**config.mk**
```make
export PLATFORM = ihp-sg13g2
export DESIGN_NAME = traffic_light_ctrl
export DESIGN_NICKNAME = d
export VERILOG_FILES = /design/src/rtl/traffic_pkg.sv /design/src/rtl/phase_timer.sv /design/src/rtl/traffic_light_ctrl.sv
export SDC_FILE = /design/constraint.sdc
export NUM_CORES = 1
export LEC_CHECK = 0
export BUFFER_PORTS_ARGS = -buffer_cell sg13g2_buf_2
export CORE_MARGIN = 30
export CORE_UTILIZATION = 40
export DETAILED_ROUTE_END_ITERATION = 16
export SETUP_SLACK_MARGIN = 0.3
export SYNTH_ARGS = -nofsm -noshare
export SYNTH_HDL_FRONTEND = slang
export SYNTH_HIERARCHICAL = 1
export SYNTH_SLANG_ARGS = --single-unit
export TNS_END_PERCENT = 20
```
**constraint.sdc**
```tcl
create_clock -name clock -period 1.8 [get_ports clock]
set_input_delay 0.09 -clock clock [delete_from_list [all_inputs] [get_ports clock]]
set_output_delay 0.09 -clock clock [all_outputs]
set_load 0.02 [all_outputs]
```
**src/rtl/traffic_pkg.sv**
```systemverilog
// Shared types for the two-approach intersection controller: FSM state codes,
// active-low lamp patterns and the per-approach lamp decode.
package traffic_pkg;

    typedef enum logic [2:0] {
        ALLRED_A = 3'd0,
        GREEN_A  = 3'd1,
        AMBER_A  = 3'd2,
        ALLRED_B = 3'd3,
        GREEN_B  = 3'd4,
        AMBER_B  = 3'd5,
        FLASH    = 3'd6
    } state_t;

    // Active-low lamps: bit2=amber, bit1=red, bit0=green.
    localparam logic [2:0] LAMP_RED   = 3'b101;
    localparam logic [2:0] LAMP_GREEN = 3'b110;
    localparam logic [2:0] LAMP_AMBER = 3'b011;
    localparam logic [2:0] LAMP_DARK  = 3'b111;

    function automatic logic [2:0] lamp_a(input state_t s, input logic blink);
        case (s)
            GREEN_A: return LAMP_GREEN;
            AMBER_A: return LAMP_AMBER;
            FLASH:   return blink ? LAMP_AMBER : LAMP_DARK;
            default: return LAMP_RED;
        endcase
    endfunction

    function automatic logic [2:0] lamp_b(input state_t s, input logic blink);
        case (s)
            GREEN_B: return LAMP_GREEN;
            AMBER_B: return LAMP_AMBER;
            FLASH:   return blink ? LAMP_AMBER : LAMP_DARK;
            default: return LAMP_RED;
        endcase
    endfunction

endpackage

```
**src/rtl/phase_timer.sv**
```systemverilog
// Loadable down-counter that times each controller phase. Load beats tick;
// the count parks at zero until the next load.
module phase_timer #(
    parameter int               CNT_W     = 4,
    parameter logic [CNT_W-1:0] RESET_VAL = '0
) (
    input  logic             clock,
    input  logic             reset,
    input  logic             load,
    input  logic [CNT_W-1:0] load_val,
    input  logic             tick,
    output logic [CNT_W-1:0] value,
    output logic             zero
);

    logic [CNT_W-1:0] r_value;

    // NOTE: registers are written with <= so every flop samples pre-edge values.
    always_ff @(posedge clock) begin
        if (reset) begin
            r_value <= RESET_VAL;
        end else if (load) begin
            r_value <= load_val;
        end else if (tick && (r_value != '0)) begin
            r_value <= r_value - CNT_W'(1);
        end
    end

    assign value = r_value;
    assign zero  = (r_value == '0);

endmodule

```
**src/rtl/traffic_light_ctrl.sv**
```systemverilog
// Two-approach intersection sequencer with pedestrian green cut-short,
// emergency all-red preemption and a flashing-amber maintenance mode.
module traffic_light_ctrl
    import traffic_pkg::*;
#(
    parameter int CNT_W           = 4,
    parameter int GREEN_TICKS     = 5,
    parameter int AMBER_TICKS     = 2,
    parameter int ALLRED_TICKS    = 1,
    parameter int MIN_GREEN_TICKS = 2,
    parameter int FLASH_TICKS     = 1
) (
    input  logic       clock,
    input  logic       reset,
    input  logic       tick,
    input  logic       ped_req,
    input  logic       emergency,
    input  logic       flash_en,
    output logic [2:0] light_a,
    output logic [2:0] light_b,
    output logic [2:0] phase,
    output logic       ped_pend
);

    localparam logic [CNT_W-1:0] GREEN_LOAD  = CNT_W'(GREEN_TICKS - 1);
    localparam logic [CNT_W-1:0] AMBER_LOAD  = CNT_W'(AMBER_TICKS - 1);
    localparam logic [CNT_W-1:0] ALLRED_LOAD = CNT_W'(ALLRED_TICKS - 1);
    localparam logic [CNT_W-1:0] FLASH_LOAD  = CNT_W'(FLASH_TICKS - 1);
    // Counter value at or below which MIN_GREEN_TICKS have elapsed, counting the current tick.
    localparam logic [CNT_W-1:0] GREEN_CUT_AT = CNT_W'(GREEN_TICKS - MIN_GREEN_TICKS);

    state_t           r_state;
    state_t           w_next_state;
    logic             r_blink;
    logic             w_next_blink;
    logic             r_ped_pend;
    logic [2:0]       r_light_a;
    logic [2:0]       r_light_b;
    logic [2:0]       r_phase;
    logic             w_reload;
    logic             w_load;
    logic [CNT_W-1:0] w_load_val;
    logic [CNT_W-1:0] w_cnt;
    logic             w_zero;
    logic             w_expire;
    logic             w_ped_cut;
    logic             w_enter_amber;

    phase_timer #(
        .CNT_W     (CNT_W),
        .RESET_VAL (ALLRED_LOAD)
    ) u_phase_timer (
        .clock    (clock),
        .reset    (reset),
        .load     (w_load),
        .load_val (w_load_val),
        .tick     (tick),
        .value    (w_cnt),
        .zero     (w_zero)
    );

    assign w_expire  = tick && w_zero;
    assign w_ped_cut = tick && r_ped_pend && (w_cnt <= GREEN_CUT_AT);

    always_comb begin
        // NOTE: defaults first so no path leaves a signal unassigned and no latch is inferred.
        w_next_state = r_state;
        w_next_blink = r_blink;
        w_reload     = 1'b0;
        case (r_state)
            ALLRED_A: begin
                if (emergency) begin
                    w_reload = 1'b1;
                end else if (w_expire) begin
                    if (flash_en) w_next_state = FLASH;
                    else          w_next_state = GREEN_A;
                end
            end
            ALLRED_B: begin
                if (emergency) begin
                    w_next_state = ALLRED_A;
                end else if (w_expire) begin
                    if (flash_en) w_next_state = FLASH;
                    else          w_next_state = GREEN_B;
                end
            end
            GREEN_A: if (emergency || w_expire || w_ped_cut) w_next_state = AMBER_A;
            GREEN_B: if (emergency || w_expire || w_ped_cut) w_next_state = AMBER_B;
            AMBER_A: begin
                if (w_expire) begin
                    if (emergency) w_next_state = ALLRED_A;
                    else           w_next_state = ALLRED_B;
                end
            end
            AMBER_B: if (w_expire) w_next_state = ALLRED_A;
            FLASH: begin
                if (emergency || !flash_en) begin
                    w_next_state = ALLRED_A;
                end else if (w_expire) begin
                    w_reload     = 1'b1;
                    w_next_blink = ~r_blink;
                end
            end
            default: w_next_state = ALLRED_A;
        endcase
        // Flash always opens with the amber half so the mode is visible at once.
        if ((w_next_state == FLASH) && (r_state != FLASH)) w_next_blink = 1'b1;
    end

    always_comb begin
        case (w_next_state)
            GREEN_A, GREEN_B: w_load_val = GREEN_LOAD;
            AMBER_A, AMBER_B: w_load_val = AMBER_LOAD;
            FLASH:            w_load_val = FLASH_LOAD;
            default:          w_load_val = ALLRED_LOAD;
        endcase
    end

    assign w_load        = w_reload || (w_next_state != r_state);
    assign w_enter_amber = (w_next_state != r_state) &&
                           ((w_next_state == AMBER_A) || (w_next_state == AMBER_B));

    // Lamps and phase are decoded from the next state so they switch with the state register.
    always_ff @(posedge clock) begin
        if (reset) begin
            r_state    <= ALLRED_A;
            r_blink    <= 1'b0;
            r_ped_pend <= 1'b0;
            r_light_a  <= LAMP_RED;
            r_light_b  <= LAMP_RED;
            r_phase    <= 3'd0;
        end else begin
            r_state    <= w_next_state;
            r_blink    <= w_next_blink;
            r_ped_pend <= ped_req | (r_ped_pend & ~w_enter_amber);
            r_light_a  <= lamp_a(w_next_state, w_next_blink);
            r_light_b  <= lamp_b(w_next_state, w_next_blink);
            r_phase    <= w_next_state;
        end
    end

    assign light_a  = r_light_a;
    assign light_b  = r_light_b;
    assign phase    = r_phase;
    assign ped_pend = r_ped_pend;

endmodule

```
==> summary.md, run 1 <==
| Metric | Value |
|---|---|
| Iter 0 DRT Violations | 65 |
| Simple-Gate Fraction of Synth Area | 34.4% |
| Crit Path Class | reg -> reg |
| Initial antenna violation count | 0 |
| Routed WL | 4.28 mm |
| Antenna Nets Post-Route | 0 |
| Final min period | 1.75 ns |
| Worst Setup Start Kind | flop |
| Power Density | 693 nW/µm² |
| Final WS setup | 0.0544 ns |
| Leakage power | 142 nW |
| Pre-CTS WS | 0.146 ns |
| Post-route DRC violation count | 0 |
| Setup TNS | 0 ns |
| Share of layout cells above drive strength 1 | 20.3% |
| FF+latch count, synth | 15 |
| RSZ-0062 raised after global routing | yes |
| Rows | 18 |
| Compound-Gate Fraction of Synth Area | 18.7% |
| Fin. Hold Viols | 0 |
| Clk_skew | 0.00956 ns |
| Die W | 129 µm |
| Filler cell count | 294 |
| Fraction of the yosys area taken by sequential cells | 38.7% |
| H-tree Lvls | 2 |
| Mux share of post-synthesis cell area | 0% |
| Num CTS Buffers | 5 |
| Cell Count, Final, Fillers Out | 217 |
| Vias per Instance | 5.41 |
| Max-fanout violation count | 0 |
| Starting Density | 40.7% |
| Final setup vio count | 0 |
| Cells after synthesis | 141 |
| Detailed Routing Iterations Pass 1 | 4 |
| Synth cell types | 32 |
| Core ar. | 4670 µm² |
| GR Util All Layers | 3.69% |
| Clock latency on the worst-skew pair | 0.19 ns |
| Synth warn | 4 |
| Tcrit/Tclk final | 97.0% |
| HPWL after DPL | 2.99 mm |
| Final RePlAce weighted congestion | 0.486 |
| Via count | 1173 |
| Nature of the critical path endpoint | flop |
| CTS tree | built |
| Worst-Margin Slew | 0.250 ns |
| WP data arrival | 1.81 ns |
| Ys flop type | dfrbpq_1 |
| Post-synthesis xor/xnor area fraction | 0.764% |
| Slew Limit Fails | 0 |
| Remaining Overflow, GRT | 0 |
| Max Fclk | 0.573 GHz |
| HP Class | in -> reg |
| Die H | 129 µm |
| Clock Pin Slew Worst Setup and Hold Paths | 0.05 ns |
| DP Cell Count | 176 |
| Vias in the first global route | 1151 |
| Wire per inst | 19.7 µm |
| Area Growth Syn to Fin | 31.9% |
| Max clock buf depth | 2 |
| Largest family of logic cells by synthesized area | simple AND/OR/NAND/NOR gates |
| Global-route wire length before repair | 6.85 mm |
| Port buffer count | 15 |
| Average size of a mapped cell | 13.5 µm² |
| Rel. slew slack | 90.0% |
| Critical path data required time | 1.87 ns |
| Largest net degree at the start of global routing | 9 |
| CTS Root Cell | buf_2 |
| I/O Pins | 16 |
| Sink count of the clock tree | 15 |
| Antenna cells | 0 |
| Outcome | finished clean |
| Nets@finish | 222 |
| Peak VDD IR | 8.60 mV |
| Post-Syn Area | 1900 µm² |
| Die area | 16600 µm² |
| # Taps | 0 |
| Max_cap viols | 0 |
| CP max FO | 6 |
-- synthesized netlist by cell type (all sizes together), types with 3 or more instances --
master / instances / area [µm²]
inv: 13 / 72.6
nand3b: 3 / 38.1
o21ai: 13 / 118
nor3: 6 / 54.4
nor2: 16 / 123
a21oi: 14 / 132
a221oi: 3 / 43.5
nor2b: 5 / 49.0
nand3: 8 / 72.6
nand2: 13 / 98.0
buf: 3 / 47.2
and2: 6 / 54.4
or2: 3 / 27.2
nand2b: 5 / 56.2
a21o: 4 / 50.8
nor4: 4 / 54.4
dfrbpq: 15 / 735
-- where the power goes --
group          switching [W]  internal, W  total (W)
registers          0.0000535     0.000597   0.000650
clock network      0.0000792    0.0000690   0.000148
logic               0.000509     0.000428   0.000938
total               0.000642      0.00109    0.00174
-- path summary, 6_finish.rpt --
kind                     startpoint                      to  slack, ns  cells after the start
max          u_phase_timer/value[0]  u_phase_timer/value[2]       0.05                     11
min                         ped_req                ped_pend       0.11                      3
max reg2reg  u_phase_timer/value[0]  u_phase_timer/value[2]       0.05                     11
min reg2reg                ped_pend                ped_pend       0.38                      2
-- layout make-up --
| cell class | instances | area [µm²] | share of cell area [%] |
|---|---|---|---|
| timing repair buffer | 57 | 448 | 17.9 |
| sequential | 15 | 742 | 29.6 |
| clock inverter | 1 | 5.44 | 0.217 |
| multi-input combinational | 107 | 1050 | 42.1 |
| tie | 17 | 123 | 4.92 |
| inverter | 13 | 72.6 | 2.90 |
| clock buffer | 7 | 59.9 | 2.39 |
-- critical path: stages (launching register included) --
cell      delay [ns]
dfrbpq_2        0.20
nor4_2          0.25
buf_2           0.16
nor3_2          0.04
o21ai_1         0.06
nand3_1         0.13
nand3_1         0.12
nand3_1         0.12
o21ai_1         0.08
nand2_2         0.13
nor4_1          0.25
nor4_2          0.09
-- flip-flops by register name, indices dropped and copies added (netlist names) --
register             flops
light_b                  3
r_blink                  1
u_phase_timer/value      4
light_a                  3
phase                    3
ped_pend                 1
-- cell families (layout without fill, tap and decap cells) --
group           Yosys count  in the layout
simple gates             71             71
flops                    15             15
other cells               3             17
compound gates           35             35
buf+inv                  16             78
xor+xnor                  1              1
-- metal layers --
metal   global-route usage, %  part of all wire (%)  wire (µm)
Metal4                      0                   4.6        196
Metal2                   10.3                    58       2490
Metal5                      0                     0          0
Metal3                   5.05                    37       1590
-- repair_timing --
item / 4_1_cts / 5_1_grt
setup buffers: 31 / 2
setup endpoints to repair: 9 / 11
hold endpoints to repair: 0 / 0
gates resized for setup: 6 / 4
hold buffers: 0 / 0
pin swaps: 7 / 6
-- cells in the final DEF (no fill, tap or decap), drive strengths merged --
cell,n
nand2b,5
buf,64
a22oi,1
nor3,6
nor2,16
and3,1
o21ai,13
nor2b,5
a21o,4
tielo,2
tiehi,15
nand2,13
a221oi,3
xnor2,1
or3,1
and2,6
a21oi,14
or2,3
nor4,4
nand3b,3
dfrbpq,15
nand3,8
inv,14
-- metrics by stage --
stage,cell area (µm²),power (W),hold slack (ns),util [%]
finish,2510,0.00174,0.110,53.7
global route,2510,0.00186,0.102,53.7
CTS,2470,0.00168,0.104,52.8
detailed placement,2170,0.00135,0.313,46.4
global placement,2170,0.00135,0.308,46.4
floorplan,2020,0.00117,0.143,-
Power figures use the tool's default switching activity.
==> run 2: changes to the inputs <==
--- a/config.mk
+++ b/config.mk
@@ -8,6 +8,7 @@
 export BUFFER_PORTS_ARGS = -buffer_cell sg13g2_buf_2
 export CORE_MARGIN = 30
 export CORE_UTILIZATION = 40
+export CTS_BUF_LIST = sg13g2_buf_8
 export DETAILED_ROUTE_END_ITERATION = 16
 export SETUP_SLACK_MARGIN = 0.3
 export SYNTH_ARGS = -nofsm -noshare
==> run 2 against run 1 <==
Maximum frequency rose by 6.9%; final area rose by 3.8%; via count rose by 1.2%; critical endpoint is now u_phase_timer/value[0]; critical path depth rose by 1; sequential share of layout area fell by 1.1 points; register-to-register slack improved by 0.11 ns.
==> summary.md, run 2 (same netlist as run 1, synthesis figures left out) <==
| Metric | Value |
|---|---|
| Clock Pin Slew Worst Setup and Hold Paths | 0.02 ns (-0.03 ns) |
| H-tree Lvls | 2 (unchanged) |
| # Taps | 0 (unchanged) |
| Routed wl Metal3 | 1.58 mm (-0.82%) |
| HPWL after DPL | 2.99 mm (unchanged) |
| Leakage power | 141 nW (-1.0%) |
| Share of layout cells above drive strength 1 | 19.4% (-0.91 points) |
| Worst Setup Start Kind | flop |
| Max_cap viols | 0 (unchanged) |
| Sink count of the clock tree | 15 (unchanged) |
| Crit-path slowest cell | dfrbpq_2 |
| FF+latch area | 742 µm² (unchanged) |
| Final RePlAce weighted congestion | 0.486 (unchanged) |
| Detailed Routing Iterations Pass 1 | 4 (unchanged) |
| Peak VDD IR | 11.1 mV (+29%) |
| Critical path data required time | 1.79 ns (-0.08 ns) |
| Top Metal Used | Metal4 |
| Filler cell count | 283 (-3.7%) |
| Max Fclk | 0.613 GHz (+6.9%) |
| Nets@finish | 227 (+2.3%) |
| Cell mode on critical path | nand3_1 |
| CP max FO | 6 (unchanged) |
| Area of the multi-input gates | 1040 µm² (-1.0%) |
| Wire per inst | 19.1 µm (-3.3%) |
| Die W | 129 µm (unchanged) |
| Initial antenna violation count | 0 (unchanged) |
| WP data arrival | 1.63 ns (-0.18 ns) |
| CP Cell Sequence | nor4_2 -> buf_2 -> buf_2 -> nor3_2 -> o21ai_1 -> nand3_1 -> nand3_1 -> nand3_1 -> o21ai_1 -> nand2_2 -> buf_1 -> a221oi_1 |
| Nature of the critical path endpoint | flop |
| Metal2 wire length | 2.47 mm (-0.88%) |
| Final WS setup | 0.167 ns (+0.113 ns) |
| Core ar. | 4670 µm² (unchanged) |
| Starting Density | 40.7% (unchanged) |
| Antenna Nets Post-Route | 0 (unchanged) |
| CTS Root Cell | buf_8 |
| Clock latency on the worst-skew pair | 0.14 ns (-0.05 ns) |
| HP Class | in -> reg |
| Rows | 18 (unchanged) |
| Largest net degree at the start of global routing | 9 (unchanged) |
| Most common cell after layout, fill and taps aside | buf_1 |
| Final setup vio count | 0 (unchanged) |
| Final min period | 1.63 ns (-0.113 ns) |
| Fin. Hold Viols | 0 (unchanged) |
| Remaining Overflow, GRT | 0 (unchanged) |
| Die H | 129 µm (unchanged) |
| Via count | 1187 (+1.2%) |
| Post-route cell area | 2600 µm² (+3.8%) |
| Vias in the first global route | 1176 (+2.2%) |
| Outcome | finished clean |
| CTS tree | built |
| GR Util All Layers | 3.75% (+0.069 points) |
| Worst-Margin Slew | 0.197 ns (-0.0532 ns) |
| Num CTS Buffers | 5 (unchanged) |
| Die area | 16600 µm² (unchanged) |
| Port buffer count | 15 (unchanged) |
| Most frequent cells in the layout | 43 x buf_1, 19 x buf_2, 15 x inv_1, 15 x tiehi, 14 x nor2_1 |
| Power Density | 735 nW/µm² (+6.1%) |
| Tcrit/Tclk final | 90.7% (-6.3 points) |
| CP bufs+invs | 3 (+2) |
| Largest register FFs | 4 (unchanged) |
| Iter 0 DRT Violations | 85 (+31%) |
| RSZ-0062 raised after global routing | yes |
| Max-fanout violation count | 0 (unchanged) |
| Clk_skew | 0.00211 ns (-0.00745 ns) |
| Crit Path Class | reg -> reg |
| CP peak stage delay | 0.19 ns (-0.06 ns) |
| Post-route DRC violation count | 0 (unchanged) |
| Setup TNS | 0 ns (unchanged) |
| Area Growth Syn to Fin | 36.9% |
| Cell family with most CP delay | simple AND/OR/NAND/NOR gates |
| Slew Limit Fails | 0 (unchanged) |
| Rel. slew slack | 92.1% (+2.1 points) |
| Vias per Instance | 5.35 (-1.1%) |
| Antenna cells | 0 (unchanged) |
| Metal4 wire len | 185 µm (-5.6%) |
| Pre-CTS WS | 0.146 ns (unchanged) |
| Global-route wire length before repair | 6.99 mm (+2.0%) |
| Routed WL | 4.23 mm (-1.1%) |
| Dpl cell area | 2170 µm² (unchanged) |
| I/O Pins | 16 (unchanged) |
| Max clock buf depth | 2 (unchanged) |
-- run 2: path summary, 6_finish.rpt --
path                     startpoint                      to  slack [ns]  cells after the start
max          u_phase_timer/value[2]  u_phase_timer/value[0]        0.17                     12
min                         ped_req                ped_pend        0.16                      3
max reg2reg  u_phase_timer/value[2]  u_phase_timer/value[0]        0.17                     12
min reg2reg                 r_blink                 r_blink        0.36                      2
-- run 2: metrics by stage --
step | hold slack (ns) | std cells | util, % | power, W
floorplan | 0.143 | 155 | - | 0.00117
global placement | 0.308 | 176 | 46.4 | 0.00135
detailed placement | 0.313 | 176 | 46.4 | 0.00135
CTS | 0.164 | 221 | 55.4 | 0.00187
global route | 0.171 | 222 | 55.7 | 0.00204
finish | 0.163 | 222 | 55.7 | 0.00191
-- run 2: repair_timing --
action,in CTS,in global routing
resized for setup,7,1
setup endpoints to repair,9,11
setup buffers,37,1
pin swaps,10,4
hold buffers,0,0
-- run 2: power breakdown --
group | switching, W | total, W | internal (W)
Clock | 0.0000983 | 0.000307 | 0.000209
Combinational | 0.000512 | 0.000951 | 0.000439
Sequential | 0.0000525 | 0.000653 | 0.000600
-- run 2: metal layers --
layer / track usage (%) / vias up
Metal2: 10.6 / 515
Metal3: 5.10 / 36
Metal5: 0 / -
Metal4: 0 / 0
Metal1: - / 636
-- run 2: layout make-up --
type,count,area share [%]
clock buffers,5,4.54
tie cells,17,4.75
flip-flops and latches,15,28.5
clock inverters,3,0.628
inverters,13,2.79
repair buffers,62,18.6
multi-input cells,107,40.1
-- run 2: worst reg2reg max path, delay by kind of cell, from the launching register on --
family                 cells  stage delay [ns]
AOI/OAI and AO/OA          3             0.28
and+or+nand+nor            6             0.69
buffers and inverters      3             0.34
DFF                        1             0.19
==> run 3: changes to the inputs <==
--- a/config.mk
+++ b/config.mk
@@ -6,7 +6,7 @@
 export NUM_CORES = 1
 export LEC_CHECK = 0
 export BUFFER_PORTS_ARGS = -buffer_cell sg13g2_buf_2
-export CORE_MARGIN = 30
+export CORE_MARGIN = 35
 export CORE_UTILIZATION = 40
 export CTS_BUF_LIST = sg13g2_buf_8
 export DETAILED_ROUTE_END_ITERATION = 16
==> run 3 against run 2 <==
Sequential cell count stayed put; largest cell class unchanged; final area is 6.2% lower; utilization is 0.39 points lower; via count is 5.1% lower; setup slack better by 0.015 ns; final cell count is 10% lower; maximum frequency is 0.95% higher; clock-buffer cell count stayed put; first-iteration DRC count is 14% lower; combinational power is 13% lower.
==> summary.md, run 3 (same netlist as run 1, synthesis figures left out) <==
| Metric | Value |
|---|---|
| Detailed Routing Iterations Pass 1 | 4 (unchanged) |
| Global-route wire length before repair | 6.62 mm (-5.2%) |
| CP Cell Sequence | nor4_2 -> buf_2 -> buf_1 -> buf_1 -> nor2_2 -> a221oi_1 -> buf_1 -> a21oi_2 -> or2_1 -> o21ai_1 -> inv_1 -> a221oi_1 |
| Cell family with most CP delay | compound AO/OA/AOI/OAI gates |
| Num CTS Buffers | 5 (unchanged) |
| Final min period | 1.62 ns (-0.0154 ns) |
| Nature of the critical path endpoint | flop |
| Max Fclk | 0.618 GHz (+0.95%) |
| Sink count of the clock tree | 15 (unchanged) |
| Fin. Hold Viols | 0 (unchanged) |
| Clock latency on the worst-skew pair | 0.14 ns (about the same) |
| CP peak stage delay | 0.20 ns (about the same) |
| Routed WL | 4.15 mm (-1.9%) |
| Clk pwr share | 17.2% (+1.1 points) |
| H-tree Lvls | 2 (unchanged) |
| Tcrit/Tclk final | 89.8% (-0.86 points) |
| Final RePlAce weighted congestion | 0.472 (-2.8%) |
| Iter 0 DRT Violations | 73 (-14%) |
| Die H | 139 µm (+7.8%) |
| Most frequent cells in the layout | 20 x buf_1, 18 x buf_2, 15 x inv_1, 15 x tiehi, 14 x nor2_1 |
| Rows | 17 (-1) |
| Largest register FFs | 4 (unchanged) |
| GR Util All Layers | 2.98% (-0.77 points) |
| R2r setup slk | 0.18 ns (+0.02 ns) |
| Outcome | finished clean |
| Vias in the first global route | 1118 (-4.9%) |
| Cell mode on critical path | buf_1 |
| Power Density | 738 nW/µm² (+0.32%) |
| Metal2 Usage GRT | 7.71% (-2.9 points) |
| Metal3 Usage GRT | 4.54% (-0.56 points) |
| Remaining Overflow, GRT | 0 (unchanged) |
| Vias per Instance | 5.66 (+5.8%) |
| Max_cap viols | 0 (unchanged) |
| CTS tree | built |
| Starting Density | 43.1% (+2.4 points) |
| Post-route DRC violation count | 0 (unchanged) |
| # Taps | 0 (unchanged) |
| Hold_ws | 0.173 ns (+0.00933 ns) |
| CP max FO | 5 (-1) |
| Sw power | 0.000623 W (-6.1%) |
| Nets@finish | 204 (-10%) |
| Antenna Nets Post-Route | 0 (unchanged) |
| HP Class | in -> reg |
| CP bufs+invs | 5 (+2) |
| Most Crowded Layer GR | Metal2 |
| Die area | 19300 µm² (+16%) |
| Crit Path Class | reg -> reg |
| Wire per inst | 20.9 µm (+9.5%) |
| Largest net degree at the start of global routing | 9 (unchanged) |
| Max clock buf depth | 2 (unchanged) |
| Critical path data required time | 1.80 ns (about the same) |
| Via count | 1126 (-5.1%) |
| Final setup vio count | 0 (unchanged) |
| Peak VDD IR | 5.54 mV (-50%) |
| WP data arrival | 1.62 ns (about the same) |
| Clock Pin Slew Worst Setup and Hold Paths | 0.03 ns (about the same) |
| Crit-path slowest cell | dfrbpq_2 |
| Rel. slew slack | 91.3% (-0.87 points) |
| Port buffer count | 15 (unchanged) |
| Comb pwr share | 46.1% (-3.7 points) |
| Post-route cell area | 2440 µm² (-6.2%) |
| Clk_skew | 0.00372 ns (+0.00161 ns) |
| Die W | 139 µm (+7.8%) |
| Most common cell after layout, fill and taps aside | buf_1 |
| Max-fanout violation count | 0 (unchanged) |
| Leakage power | 130 nW (-8.0%) |
| Cell-internal power | 0.00118 W (-5.8%) |
| Antenna cells | 0 (unchanged) |
| CTS Root Cell | buf_8 |
| Setup TNS | 0 ns (unchanged) |
| Initial antenna violation count | 0 (unchanged) |
| Core ar. | 4410 µm² (-5.6%) |
| Slew Limit Fails | 0 (unchanged) |
| Worst Setup Start Kind | flop |
| Share of layout cells above drive strength 1 | 20.6% (+1.2 points) |
| HPWL after DPL | 3.27 mm (+9.3%) |
| Util after Layout | 55.3% (-0.39 points) |
| Area Growth Syn to Fin | 28.4% |
| Sw Ratio | 34.6% (-0.057 points) |
| Grt Metal4 use | 0% (unchanged) |
| Worst-Margin Slew | 0.219 ns (+0.0219 ns) |
| RSZ-0062 raised after global routing | yes |
| Sequential share of power | 36.6% (+2.4 points) |
| I/O Pins | 16 (unchanged) |
| Dpl cell area | 2160 µm² (about the same) |
| Filler cell count | 288 (+1.8%) |
## run 3: cell types whose count changed in the layout (fill, tap and decap cells not counted), sizes merged
cell,delta
buf,-23
## run 3: final timing paths
kind                       endpoint                    from  cells past startpoint
max          u_phase_timer/value[0]  u_phase_timer/value[2]                     12
min                        ped_pend                 ped_req                      3
max reg2reg  u_phase_timer/value[0]  u_phase_timer/value[2]                     12
min reg2reg                 r_blink                 r_blink                      2
## run 3: area by class of cell
cell class	instances	area, µm²	share of cell area [%]
multi-input cells	107	1030	42.4
clock buffers	5	118	4.84
clock inverters	3	16.3	0.670
repair buffers	39	332	13.6
inverters	13	72.6	2.98
flip-flops and latches	15	742	30.4
tie cells	17	123	5.06
## run 3: tightest hold or removal path, stage by stage
cell and delay (ns):
buf_2 0.06, o21ai_1 0.08, a21oi_1 0.04
## run 3: layer usage
| layer | wire length, µm | part of all wire (%) |
|---|---|---|
| Metal5 | 0 | 0 |
| Metal4 | 181 | 4.4 |
| Metal3 | 1820 | 44 |
| Metal2 | 2160 | 52 |
## run 3: timing repair
item	CTS	global route
pin swaps	11	7
hold buffers	0	0
resized for setup	6	2
endpoints found under the setup margin	10	10
cloned	0	0
setup buffers	9	6
## run 3: power groups by stage
stage / logic [W] / registers, W / clock network, W
floorplan: 0.000480 / 0.000691 / 0
global placement: 0.000695 / 0.000654 / 0
detailed placement: 0.000705 / 0.000658 / 0
CTS: 0.000772 / 0.000657 / 0.000315
global route: 0.000914 / 0.000668 / 0.000330
finish: 0.000829 / 0.000659 / 0.000310
## run 3: through the flow
| stage | worst slack (ns) | power [W] | std cells |
|---|---|---|---|
| after floorplan | 0.277 | 0.00117 | 155 |
| after global placement | 0.0783 | 0.00135 | 176 |
| after detailed placement | -0.00771 | 0.00136 | 176 |
| after CTS | 0.223 | 0.00174 | 193 |
| after global routing | 0.0510 | 0.00191 | 199 |
| final | 0.183 | 0.00180 | 199 |
